**src/rtl/mips_lsu_pkg.sv**
```systemverilog
// Shared types and op-legality helper for the MIPS load/store unit.
// LWL/LWR are legal only when MIPS_LSU_LWLR_EN is defined.
package mips_lsu_pkg;

    typedef enum logic [3:0] {
        OP_LB  = 4'd0,
        OP_LBU = 4'd1,
        OP_LH  = 4'd2,
        OP_LHU = 4'd3,
        OP_LW  = 4'd4,
        OP_LWL = 4'd5,
        OP_LWR = 4'd6,
        OP_SB  = 4'd8,
        OP_SH  = 4'd9,
        OP_SW  = 4'd10
    } lsu_op_e;

    typedef enum logic [1:0] {
        ST_IDLE,
        ST_ISSUE,
        ST_WAIT,
        ST_RESP
    } lsu_state_e;

    localparam int                   LANE_W    = 8;
    localparam int                   NUM_LANES = 4;
    localparam logic [NUM_LANES-1:0] ALL_LANES = '1;

    function automatic logic op_legal(input logic [3:0] op, input logic [1:0] k);
        logic ok;
        case (op)
            OP_LB, OP_LBU, OP_SB: ok = 1'b1;
            OP_LH, OP_LHU, OP_SH: ok = ~k[0];
            OP_LW, OP_SW:         ok = (k == 2'b00);
`ifdef MIPS_LSU_LWLR_EN
            OP_LWL, OP_LWR:       ok = 1'b1;
`endif
            default:              ok = 1'b0;
        endcase
        return ok;
    endfunction

endpackage

```
**src/rtl/mips_lsu_align.sv**
```systemverilog
// Combinational lane steering for stores and big-endian extraction for loads.
// LWL/LWR merge logic exists only when MIPS_LSU_LWLR_EN is defined.
module mips_lsu_align
    import mips_lsu_pkg::*;
(
    input  logic [3:0]  i_st_op,
    input  logic [1:0]  i_st_k,
    input  logic [31:0] i_st_rt,
    output logic [3:0]  o_st_byte_en,
    output logic [31:0] o_st_wdata,
    input  logic [3:0]  i_ld_op,
    input  logic [1:0]  i_ld_k,
    input  logic [31:0] i_ld_word,
    input  logic [31:0] i_ld_rt_old,
    output logic [31:0] o_ld_result
);

    logic [31:0] w_rt_swap;
    logic [1:0]  w_lane_rev;
    logic [7:0]  w_ld_byte;
    logic [15:0] w_ld_half;

    // Write lanes count up from bit 0, so the most significant rt byte lands in lane 0.
    assign w_rt_swap  = {i_st_rt[7:0], i_st_rt[15:8], i_st_rt[23:16], i_st_rt[31:24]};
    assign w_lane_rev = ~i_ld_k;
    assign w_ld_byte  = i_ld_word[LANE_W*w_lane_rev +: LANE_W];
    assign w_ld_half  = i_ld_k[1] ? i_ld_word[15:0] : i_ld_word[31:16];

`ifdef MIPS_LSU_LWLR_EN
    logic [4:0] w_sh_l;
    logic [4:0] w_sh_r;
    assign w_sh_l = {i_ld_k, 3'b000};
    assign w_sh_r = {w_lane_rev, 3'b000};
`else
    logic [31:0] w_unused_rt_old;
    assign w_unused_rt_old = i_ld_rt_old;
`endif

    always_comb begin
        o_st_byte_en = '0;
        o_st_wdata   = '0;
        case (i_st_op)
            OP_SB: begin
                o_st_byte_en = 4'b0001 << i_st_k;
                o_st_wdata[LANE_W*i_st_k +: LANE_W] = i_st_rt[7:0];
            end
            OP_SH: begin
                o_st_byte_en = i_st_k[1] ? 4'b1100 : 4'b0011;
                o_st_wdata   = i_st_k[1] ? {w_rt_swap[31:16], 16'h0000}
                                         : {16'h0000, w_rt_swap[31:16]};
            end
            OP_SW: begin
                o_st_byte_en = ALL_LANES;
                o_st_wdata   = w_rt_swap;
            end
            default: ;
        endcase
    end

    always_comb begin
        o_ld_result = '0;
        case (i_ld_op)
            OP_LB:  o_ld_result = {{24{w_ld_byte[7]}}, w_ld_byte};
            OP_LBU: o_ld_result = {24'h000000, w_ld_byte};
            OP_LH:  o_ld_result = {{16{w_ld_half[15]}}, w_ld_half};
            OP_LHU: o_ld_result = {16'h0000, w_ld_half};
            OP_LW:  o_ld_result = i_ld_word;
`ifdef MIPS_LSU_LWLR_EN
            OP_LWL: o_ld_result = (i_ld_word << w_sh_l)
                                | (i_ld_rt_old & ((32'h1 << w_sh_l) - 32'h1));
            OP_LWR: o_ld_result = (i_ld_word >> w_sh_r)
                                | (i_ld_rt_old & ~(32'hFFFF_FFFF >> w_sh_r));
`endif
            default: ;
        endcase
    end

endmodule

```
**src/rtl/mips_lsu.sv**
```systemverilog
// MIPS load/store unit: one request at a time, word-aligned memory access, one response each.
// Define MIPS_LSU_LWLR_EN to make LWL/LWR legal.
module mips_lsu
    import mips_lsu_pkg::*;
#(
    parameter int READ_LATENCY = 1
)(
    input  logic        clk,
    input  logic        reset,
    input  logic        req_valid,
    output logic        req_ready,
    input  logic [3:0]  req_op,
    input  logic [31:0] req_addr,
    input  logic [31:0] req_wdata,
    input  logic [31:0] req_rt_old,
    output logic        resp_valid,
    output logic [31:0] resp_rdata,
    output logic        resp_err,
    output logic [31:0] mem_address,
    output logic        mem_wr_en,
    output logic        mem_read_en,
    output logic [3:0]  mem_byte_en,
    output logic [31:0] mem_data_in,
    input  logic [31:0] mem_data_out
);

    localparam logic [2:0] CNT_LAST = 3'(READ_LATENCY - 1);

    lsu_state_e  r_state;
    lsu_state_e  w_state_nxt;
    logic [3:0]  r_op;
    logic [1:0]  r_k;
    logic [31:0] r_rt_old;
    logic [2:0]  r_cnt;
    logic [31:0] r_rdata;
    logic        r_err;
    logic [31:0] r_mem_address;
    logic        r_mem_wr_en;
    logic        r_mem_read_en;
    logic [3:0]  r_mem_byte_en;
    logic [31:0] r_mem_data_in;

    logic        w_accept;
    logic        w_legal;
    logic        w_rd_done;
    logic [3:0]  w_st_byte_en;
    logic [31:0] w_st_wdata;
    logic [31:0] w_ld_result;

    assign w_accept  = req_valid && (r_state == ST_IDLE);
    assign w_legal   = op_legal(req_op, req_addr[1:0]);
    assign w_rd_done = (r_state == ST_WAIT) && (r_cnt == CNT_LAST);

    assign req_ready   = (r_state == ST_IDLE);
    assign resp_valid  = (r_state == ST_RESP);
    assign resp_rdata  = r_rdata;
    assign resp_err    = r_err;
    assign mem_address = r_mem_address;
    assign mem_wr_en   = r_mem_wr_en;
    assign mem_read_en = r_mem_read_en;
    assign mem_byte_en = r_mem_byte_en;
    assign mem_data_in = r_mem_data_in;

    // Store steering is taken from the live request at acceptance; load extraction from latched state.
    mips_lsu_align u_align (
        .i_st_op      (req_op),
        .i_st_k       (req_addr[1:0]),
        .i_st_rt      (req_wdata),
        .o_st_byte_en (w_st_byte_en),
        .o_st_wdata   (w_st_wdata),
        .i_ld_op      (r_op),
        .i_ld_k       (r_k),
        .i_ld_word    (mem_data_out),
        .i_ld_rt_old  (r_rt_old),
        .o_ld_result  (w_ld_result)
    );

    always_ff @(posedge clk or posedge reset) begin
        if (reset) begin
            r_state <= ST_IDLE;
        end else begin
            r_state <= w_state_nxt;
        end
    end

    always_comb begin
        w_state_nxt = r_state;
        case (r_state)
            ST_IDLE:  if (w_accept) w_state_nxt = w_legal ? ST_ISSUE : ST_RESP;
            ST_ISSUE: w_state_nxt = r_op[3] ? ST_RESP : ST_WAIT;
            ST_WAIT:  if (w_rd_done) w_state_nxt = ST_RESP;
            ST_RESP:  w_state_nxt = ST_IDLE;
            default:  w_state_nxt = ST_IDLE;
        endcase
    end

    always_ff @(posedge clk or posedge reset) begin
        if (reset) begin
            r_op          <= '0;
            r_k           <= '0;
            r_rt_old      <= '0;
            r_cnt         <= '0;
            r_rdata       <= '0;
            r_err         <= 1'b0;
            r_mem_address <= '0;
            r_mem_wr_en   <= 1'b0;
            r_mem_read_en <= 1'b0;
            r_mem_byte_en <= '0;
            r_mem_data_in <= '0;
        end else begin
            case (r_state)
                ST_IDLE: begin
                    if (w_accept) begin
                        r_op     <= req_op;
                        r_k      <= req_addr[1:0];
                        r_rt_old <= req_rt_old;
                        r_cnt    <= '0;
                        if (w_legal) begin
                            r_mem_address <= {req_addr[31:2], 2'b00};
                            if (req_op[3]) begin
                                r_mem_wr_en   <= 1'b1;
                                r_mem_byte_en <= w_st_byte_en;
                                r_mem_data_in <= w_st_wdata;
                            end else begin
                                r_mem_read_en <= 1'b1;
                                r_mem_byte_en <= ALL_LANES;
                            end
                        end else begin
                            r_err <= 1'b1;
                        end
                    end
                end
                ST_ISSUE: begin
                    r_mem_wr_en   <= 1'b0;
                    r_mem_read_en <= 1'b0;
                    r_mem_byte_en <= '0;
                end
                ST_WAIT: begin
                    if (w_rd_done) begin
                        r_rdata <= w_ld_result;
                    end else begin
                        r_cnt <= r_cnt + 3'd1;
                    end
                end
                ST_RESP: begin
                    r_rdata <= '0;
                    r_err   <= 1'b0;
                end
                default: ;
            endcase
        end
    end

endmodule

```
**config.mk**
```make
export PLATFORM = asap7
export DESIGN_NAME = mips_lsu
export DESIGN_NICKNAME = d
export VERILOG_FILES = /design/src/rtl/mips_lsu_pkg.sv /design/src/rtl/mips_lsu_align.sv /design/src/rtl/mips_lsu.sv
export SDC_FILE = /design/constraint.sdc
export NUM_CORES = 1
export LEC_CHECK = 0
export BUFFER_PORTS_ARGS = -buffer_cell BUFx2_ASAP7_75t_R
export CAP_MARGIN = 5
export CORE_ASPECT_RATIO = 1.1
export CORE_MARGIN = 1
export CORE_UTILIZATION = 55
export CORNER = BC
export DETAILED_ROUTE_END_ITERATION = 10
export HOLD_SLACK_MARGIN = 2.0
export PLACE_DENSITY = 0.88
export SLEW_MARGIN = 5
export SYNTH_ARGS = -nofsm -noshare
export SYNTH_HDL_FRONTEND = slang
export SYNTH_SLANG_ARGS = --single-unit
export TNS_END_PERCENT = 1
```
**constraint.sdc**
```tcl
# times in ps, capacitances in fF
create_clock -name clk -period 480 [get_ports clk]
set_clock_uncertainty 20 [all_clocks]
set_input_delay 72 -clock clk [delete_from_list [all_inputs] [get_ports clk]]
set_output_delay 72 -clock clk [all_outputs]
set_load 1 [all_outputs]
```
==> results of run 1 <==
==> per-layer routing <==
layer / track usage / part of all wire
M2: 0.260 / 0.32
M3: 0.225 / 0.48
M4: 0.0390 / 0.14
M5: 0.0443 / 0.058
M6: 0 / 0
M7: 0 / 0
==> final timing paths <==
check | startpoint | end | slack, ps | cells after the start
worst min register to register | resp_err | resp_err | 19 | 1
worst max register to register | r_state[1] | mem_address[28] | 142 | 4
min in group asynchronous | reset | mem_address[19] | 28 | 2
worst min-delay path | req_addr[3] | mem_address[3] | 12 | 2
max in group asynchronous | reset | mem_data_in[27] | 306 | 3
worst max-delay path | r_state[1] | mem_address[28] | 142 | 4
==> where the power goes <==
part           switching (mW)  leakage (nW)  internal, mW
clock                   0.115          1.46        0.0847
combinational           0.308          35.5         0.358
sequential              0.103          12.6         0.496
total                   0.527          49.5         0.938
==> state kept, by name (all words and copies together), names as in the netlist <==
name         count
mem_address     30
mem_byte_en      4
mem_data_in     32
mem_read_en      1
mem_wr_en        1
r_cnt            3
r_k              2
r_op             4
r_state          2
resp_err         1
resp_rdata      32
==> cell type report <==
type | instances | share of cell area
Sequential cell | 112 | 0.402
Multi-Input combinational cell | 308 | 0.314
Timing Repair Buffer | 206 | 0.143
Inverter | 121 | 0.0503
Tie cell | 114 | 0.0472
Tap cell | 94 | 0.0260
Clock buffer | 13 | 0.0149
Clock inverter | 3 | 0.00249
==> stage by stage <==
stage | area [um2] | utilization | power (mW) | worst slack [ps] | hold WS (ps)
after floorplan | 89.9 | - | 1.10 | 181 | 17.6
after global placement | 104 | 0.691 | 1.26 | 142 | 18.9
after detailed placement | 104 | 0.691 | 1.27 | 140 | 19.2
after CTS | 106 | 0.703 | 1.47 | 163 | 11.7
after global routing | 106 | 0.703 | 1.52 | 137 | 9.67
final | 106 | 0.703 | 1.46 | 142 | 12.4
==> logic make-up after synthesis <==
logic type / count (synthesis) / share of synthesized area
compound gates: 203 / 0.277
other cells: 2 / 0.00103
buf+inv: 158 / 0.110
simple gates: 105 / 0.113
flops: 112 / 0.499
==> placed cells by master (no fill, tap or decap), types with 2 or more instances in the layout <==
| cell | Yosys | routed |
|---|---|---|
| OA21x2 | 68 | 68 |
| AND5x1 | 4 | 4 |
| AO22x1 | 9 | 9 |
| BUFx2 | 19 | 206 |
| OR4x1 | 2 | 2 |
| AND3x1 | 9 | 9 |
| NOR2x1 | 7 | 7 |
| OR2x2 | 3 | 3 |
| AO222x2 | 6 | 6 |
| AO211x2 | 2 | 2 |
| AND4x1 | 9 | 9 |
| AO21x2 | 1 | 2 |
| AOI21x1 | 2 | 2 |
| OAI22x1 | 2 | 2 |
| AND2x2 | 22 | 22 |
| TIELOx1 | 1 | 2 |
| AOI22x1 | 4 | 4 |
| NAND2x1 | 39 | 39 |
| AO32x1 | 33 | 33 |
| AO21x1 | 37 | 36 |
| AO22x2 | 8 | 8 |
| OAI21x1 | 2 | 2 |
| INVx1 | 121 | 120 |
| OR3x1 | 8 | 8 |
| TIEHIx1 | 1 | 112 |
| DFFASRHQNx1 | 112 | 112 |
| BUFx4 | 0 | 9 |
| AO221x1 | 27 | 27 |
| BUFx8 | 0 | 2 |
==> critical path, stage by stage (launching register included) <==
cell         delay [ps]
DFFASRHQNx1          78
AND2x4               31
NAND2x1              28
AO21x2               76
OA21x2               38
==> metrics.txt, run 1 <==
most numerous cell in the Yosys netlist=INVx1; TritonCTS clock tree=done; Clk Latency, worst-skew pair=51 ps; Placed Cells=roughly 960; clk sinks=112; Post-Syn Area per Cell=0.147 um2; number of port buffers=about 210; nets=1007; fmax=2960 MHz; Post-Syn Instances=580; number of global-route vias before repair=6192; Final setup viols=0; Slew @ Worst Pin=266 ps; M4 WL post-DR=about 290 um; Area Overhead vs Synth=24.2%; Pre-Repair DR Iteration Count=4; Crit. End Element=flip-flop; post-route insts no fill=slightly below 1000; drt drc=0; LEAKAGE=49.5 nW; register area=between 40 and 50 um2; first-pass GRT wire length=between 3000 and 4000 um; WL M2=640 um; Yosys Warn Count=1; ant diodes=0; DIE AREA=about 210 um2; HPWL after detailed placement=around 1500 um; sequential area share after synthesis=0.499; io pins=240; setup TNS=0 ps; # hold bufs at CTS=0; GR Util All Layers=0.115; post-synth top area share=0.499; Fin. Hold Viols=0; Max rail drop VDD=~3.3 mV; leading post-synthesis cells by cell area=DFFASRHQNx1 (50%), OA21x2 (8.2%), INVx1 (6.2%), AO221x1 (4.6%), AO32x1 (4.5%); total of max-cap violations=0; number of fill cells=about 830; commonest cells in the netlist=INVx1 (121), DFFASRHQNx1 (112), OA21x2 (68); Critical Path Fanout Max=64; die span in y=approximately 15 um; Primary FF master, synth=DFFASRHQNx1; largest net degree at the start of global routing=71; Setup Fix Bufs, Post-CTS=0; Max Slew Vio Count=0; Initial Util=0.567; Synth Register Bits=between 100 and 150; Max-Slew Margin vs Limit=0.168; Final ANT Viol Nets=0; unrepaired setup endpoints after global routing=false; cts repair resizes=0; PwrDens=around 14000 nW/um2; routed len/inst=slightly above 2 um; drt initial violations=approximately 210; Via density=between 7 and 8; count of cell types in the netlist=35; Rows=47; Die W=between 10 and 15 um; Mapped Area=85.0 um2; CTS Buf Count=9; CTS Buffer Depth=2; Critical Path Source Type=flip-flop; root buf cell=BUFx4; Required @ worst endpoint=497 ps; Routed Wire Length=between 1500 and 2000 um; Final min period=~340 ps; critical path class=reg2reg; htree depth=3; Final Wtd Congestion=roughly 0.58; clk slew on worst S/H paths=between 20 and 25 ps; worst min path class=in2reg; GRT overflow=0; share of synthesized flip-flops with an asynchronous set or reset=1.00; crit path DAT=about 360 ps; period utilization=0.704; DR vias=roughly 6800; Synth area leader=DFFASRHQNx1; core area=around 150 um2; layout cell share with drive strength beyond 1=0.384; area occupied by multi-input gates=around 33 um2; M3 Routed Length=952 um; status=complete, no violations
(Power assumes the default switching activity.)
==> inputs of run 2 (changes only) <==
--- a/config.mk
+++ b/config.mk
@@ -9,11 +9,11 @@
 export CAP_MARGIN = 5
 export CORE_ASPECT_RATIO = 1.1
 export CORE_MARGIN = 1
-export CORE_UTILIZATION = 55
+export CORE_UTILIZATION = 52
 export CORNER = BC
 export DETAILED_ROUTE_END_ITERATION = 10
 export HOLD_SLACK_MARGIN = 2.0
-export PLACE_DENSITY = 0.88
+export PLACE_DENSITY = 0.84
 export SLEW_MARGIN = 5
 export SYNTH_ARGS = -nofsm -noshare
 export SYNTH_HDL_FRONTEND = slang
==> constraint.sdc (replaced) <==
# times in ps, capacitances in fF
create_clock -name clk -period 325 [get_ports clk]
set_clock_uncertainty 20 [all_clocks]
set_input_delay 48.75 -clock clk [delete_from_list [all_inputs] [get_ports clk]]
set_output_delay 48.75 -clock clk [all_outputs]
set_load 1 [all_outputs]
==> metrics.txt, run 2 (same netlist as run 1, synthesis figures left out) <==
status=complete, no violations (unchanged); total of max-cap violations=0 (unchanged); Area Overhead vs Synth=32.9% (was 24.2%); Final setup viols=0 (unchanged); clk slew on worst S/H paths=24 ps (was 23 ps); Crit. End Element=primary output (was flip-flop); GRT overflow=0 (unchanged); Routed Wire Length=2130 um (was 2000 um); Initial Util=0.529 (was 0.567); WL M2=656 um (was 640 um); Critical Path Source Type=flip-flop (unchanged); drt initial violations=230 (was 208); HPWL after detailed placement=1500 um (about the same); commonest non-fill, non-tap cell in the layout=BUFx2 (unchanged); Max-Slew Margin vs Limit=0.507 (was 0.168); worst min path class=in2reg (unchanged); Final min period=between 200 and 300 ps; period utilization=0.780; DIE AREA=219 um2 (was 208 um2); Critical Path Fanout Max=8 (was 64); M4 WL post-DR=298 um (was 287 um); switching fraction of total power=0.365 (was 0.360); Pint=1.39 mW (was 938 uW); PwrDens=19400 nW/um2 (was 13900 nW/um2); Max rail drop VDD=4.92 mV (was 3.35 mV); Rows=49 (was 47); Clock power frac=0.131 (was 0.137); unrepaired setup endpoints after global routing=false (unchanged); number of port buffers=205 (unchanged); Flop pwr share=0.391 (was 0.409); placed inst area=105 um2 (was 104 um2); Design Area, Final=113 um2 (was 106 um2); Final Wtd Congestion=0.567 (was 0.575); DR vias=7243 (was 6826); number of global-route vias before repair=6737 (was 6192); min-delay src=req_addr[1] (was req_addr[3]); CP Launch Point=r_state[1] (unchanged); Final ANT Viol Nets=0 (unchanged); htree depth=3 (unchanged); Clk Latency, worst-skew pair=51 ps (about the same); Slew @ Worst Pin=158 ps (was 266 ps); routed len/inst=1.99 um (was 2.05 um); critical path class=reg2out (was reg2reg); LEAKAGE=54.3 nW (was 49.5 nW); M3 Routed Length=1050 um (was 952 um); worst flop-to-flop path startpoint=r_state[0] (was r_state[1]); largest net degree at the start of global routing=47 (was 71); io pins=240 (unchanged); Die W=14.2 um (was 13.9 um); Required @ worst endpoint=256 ps (was 497 ps); TritonCTS clock tree=done (unchanged); number of fill cells=841 (was 829); CTS Buffer Depth=2 (unchanged); ant diodes=0 (unchanged); Fin. Hold Viols=0 (unchanged); core area=161 um2 (was 150 um2); nets=1106 (was 1007); setup TNS=0 ps (unchanged); most frequent cells in the layout=BUFx2 (295), INVx1 (120), DFFASRHQNx1 (112), TIEHIx1 (112), OA21x2 (68) (was BUFx2 (206), INVx1 (120), DFFASRHQNx1 (112), TIEHIx1 (112), OA21x2 (68)); root buf cell=BUFx4 (unchanged); Max Slew Vio Count=0 (unchanged); crit path DAT=185 ps (was 355 ps); Final Core Density=0.703 (about the same); Via density=6.74 (was 7.03); Pwr Total=2.19 mW (was 1.46 mW); Pre-Repair DR Iteration Count=4 (unchanged); fmax=just under 4000 MHz; NetSw=800 uW (was 527 uW); GR Util All Layers=0.117 (was 0.115); drt drc=0 (unchanged); Comb power frac=0.479 (was 0.454); register area=42.5 um2 (unchanged); first-pass GRT wire length=3290 um (was 3110 um); CTS Buf Count=9 (unchanged); clk sinks=112 (unchanged); die span in y=15.4 um (was 15.0 um); area occupied by multi-input gates=33.2 um2 (unchanged); layout cell share with drive strength beyond 1=0.447 (was 0.384)
==> run 2: cell count changes in the layout (fill, tap and decap cells not counted) <==
cell    change
BUFx2      +89
BUFx3       +8
INVx5       +2
BUFx12      -1
BUFx6f      +1
==> run 2: power groups by stage <==
stage	Clock (mW)	Combinational [mW]	Sequential [mW]
after floorplan	0	0.771	0.855
after global placement	0	1.01	0.868
after detailed placement	0	1.02	0.871
after CTS	0.291	1.04	0.856
after global routing	0.301	1.10	0.868
final	0.287	1.05	0.857
==> run 2: per-layer routing <==
metal / up-vias / share of wire / track usage
M1: 2670 / - / -
M2: 3802 / 0.31 / 0.253
M3: 631 / 0.49 / 0.237
M4: 140 / 0.14 / 0.0355
M5: 0 / 0.061 / 0.0514
M6: 0 / 0 / 0
M7: - / 0 / 0
==> run 2: critical path: stages (launching register included) <==
cell	delay [ps]
DFFASRHQNx1	64
BUFx3	26
NOR2x1	21
BUFx2	23
==> run 2: what timing repair did <==
action,in CTS,in global routing
setup buffers,0,0
hold buffers,83,7
endpoints found under the hold margin,48,7
resized for setup,0,0
endpoints found under the setup margin,0,0
==> run 2: cell type report <==
cell class                      instances  area share
Clock buffer                           11      0.0112
Clock inverter                          5     0.00413
Inverter                              121      0.0470
Multi-Input combinational cell        308       0.293
Sequential cell                       112       0.376
Tap cell                               98      0.0253
Tie cell                              114      0.0441
Timing Repair Buffer                  305       0.199
==> run 2: worst paths after layout <==
check	slack, ps	to	cells past startpoint
max	71	resp_valid	3
min	4	mem_byte_en[2]	4
max reg2reg	73	mem_address[26]	6
min reg2reg	19	resp_err	1
max in group asynchronous	194	mem_data_in[22]	3
min in group asynchronous	9	r_cnt[0]	2
==> run 2: through the flow <==
step / cells / worst slack [ps] / hold WS, ps
3_5_place_dp: 968 / 60.1 / 19.3
5_1_grt: 1074 / 65.0 / 2.16
4_1_cts: 1067 / 71.5 / 2.01
3_3_place_gp: 968 / 60.0 / 19.3
6_report: 1074 / 71.5 / 3.98
2_1_floorplan: 692 / 49.3 / 17.6
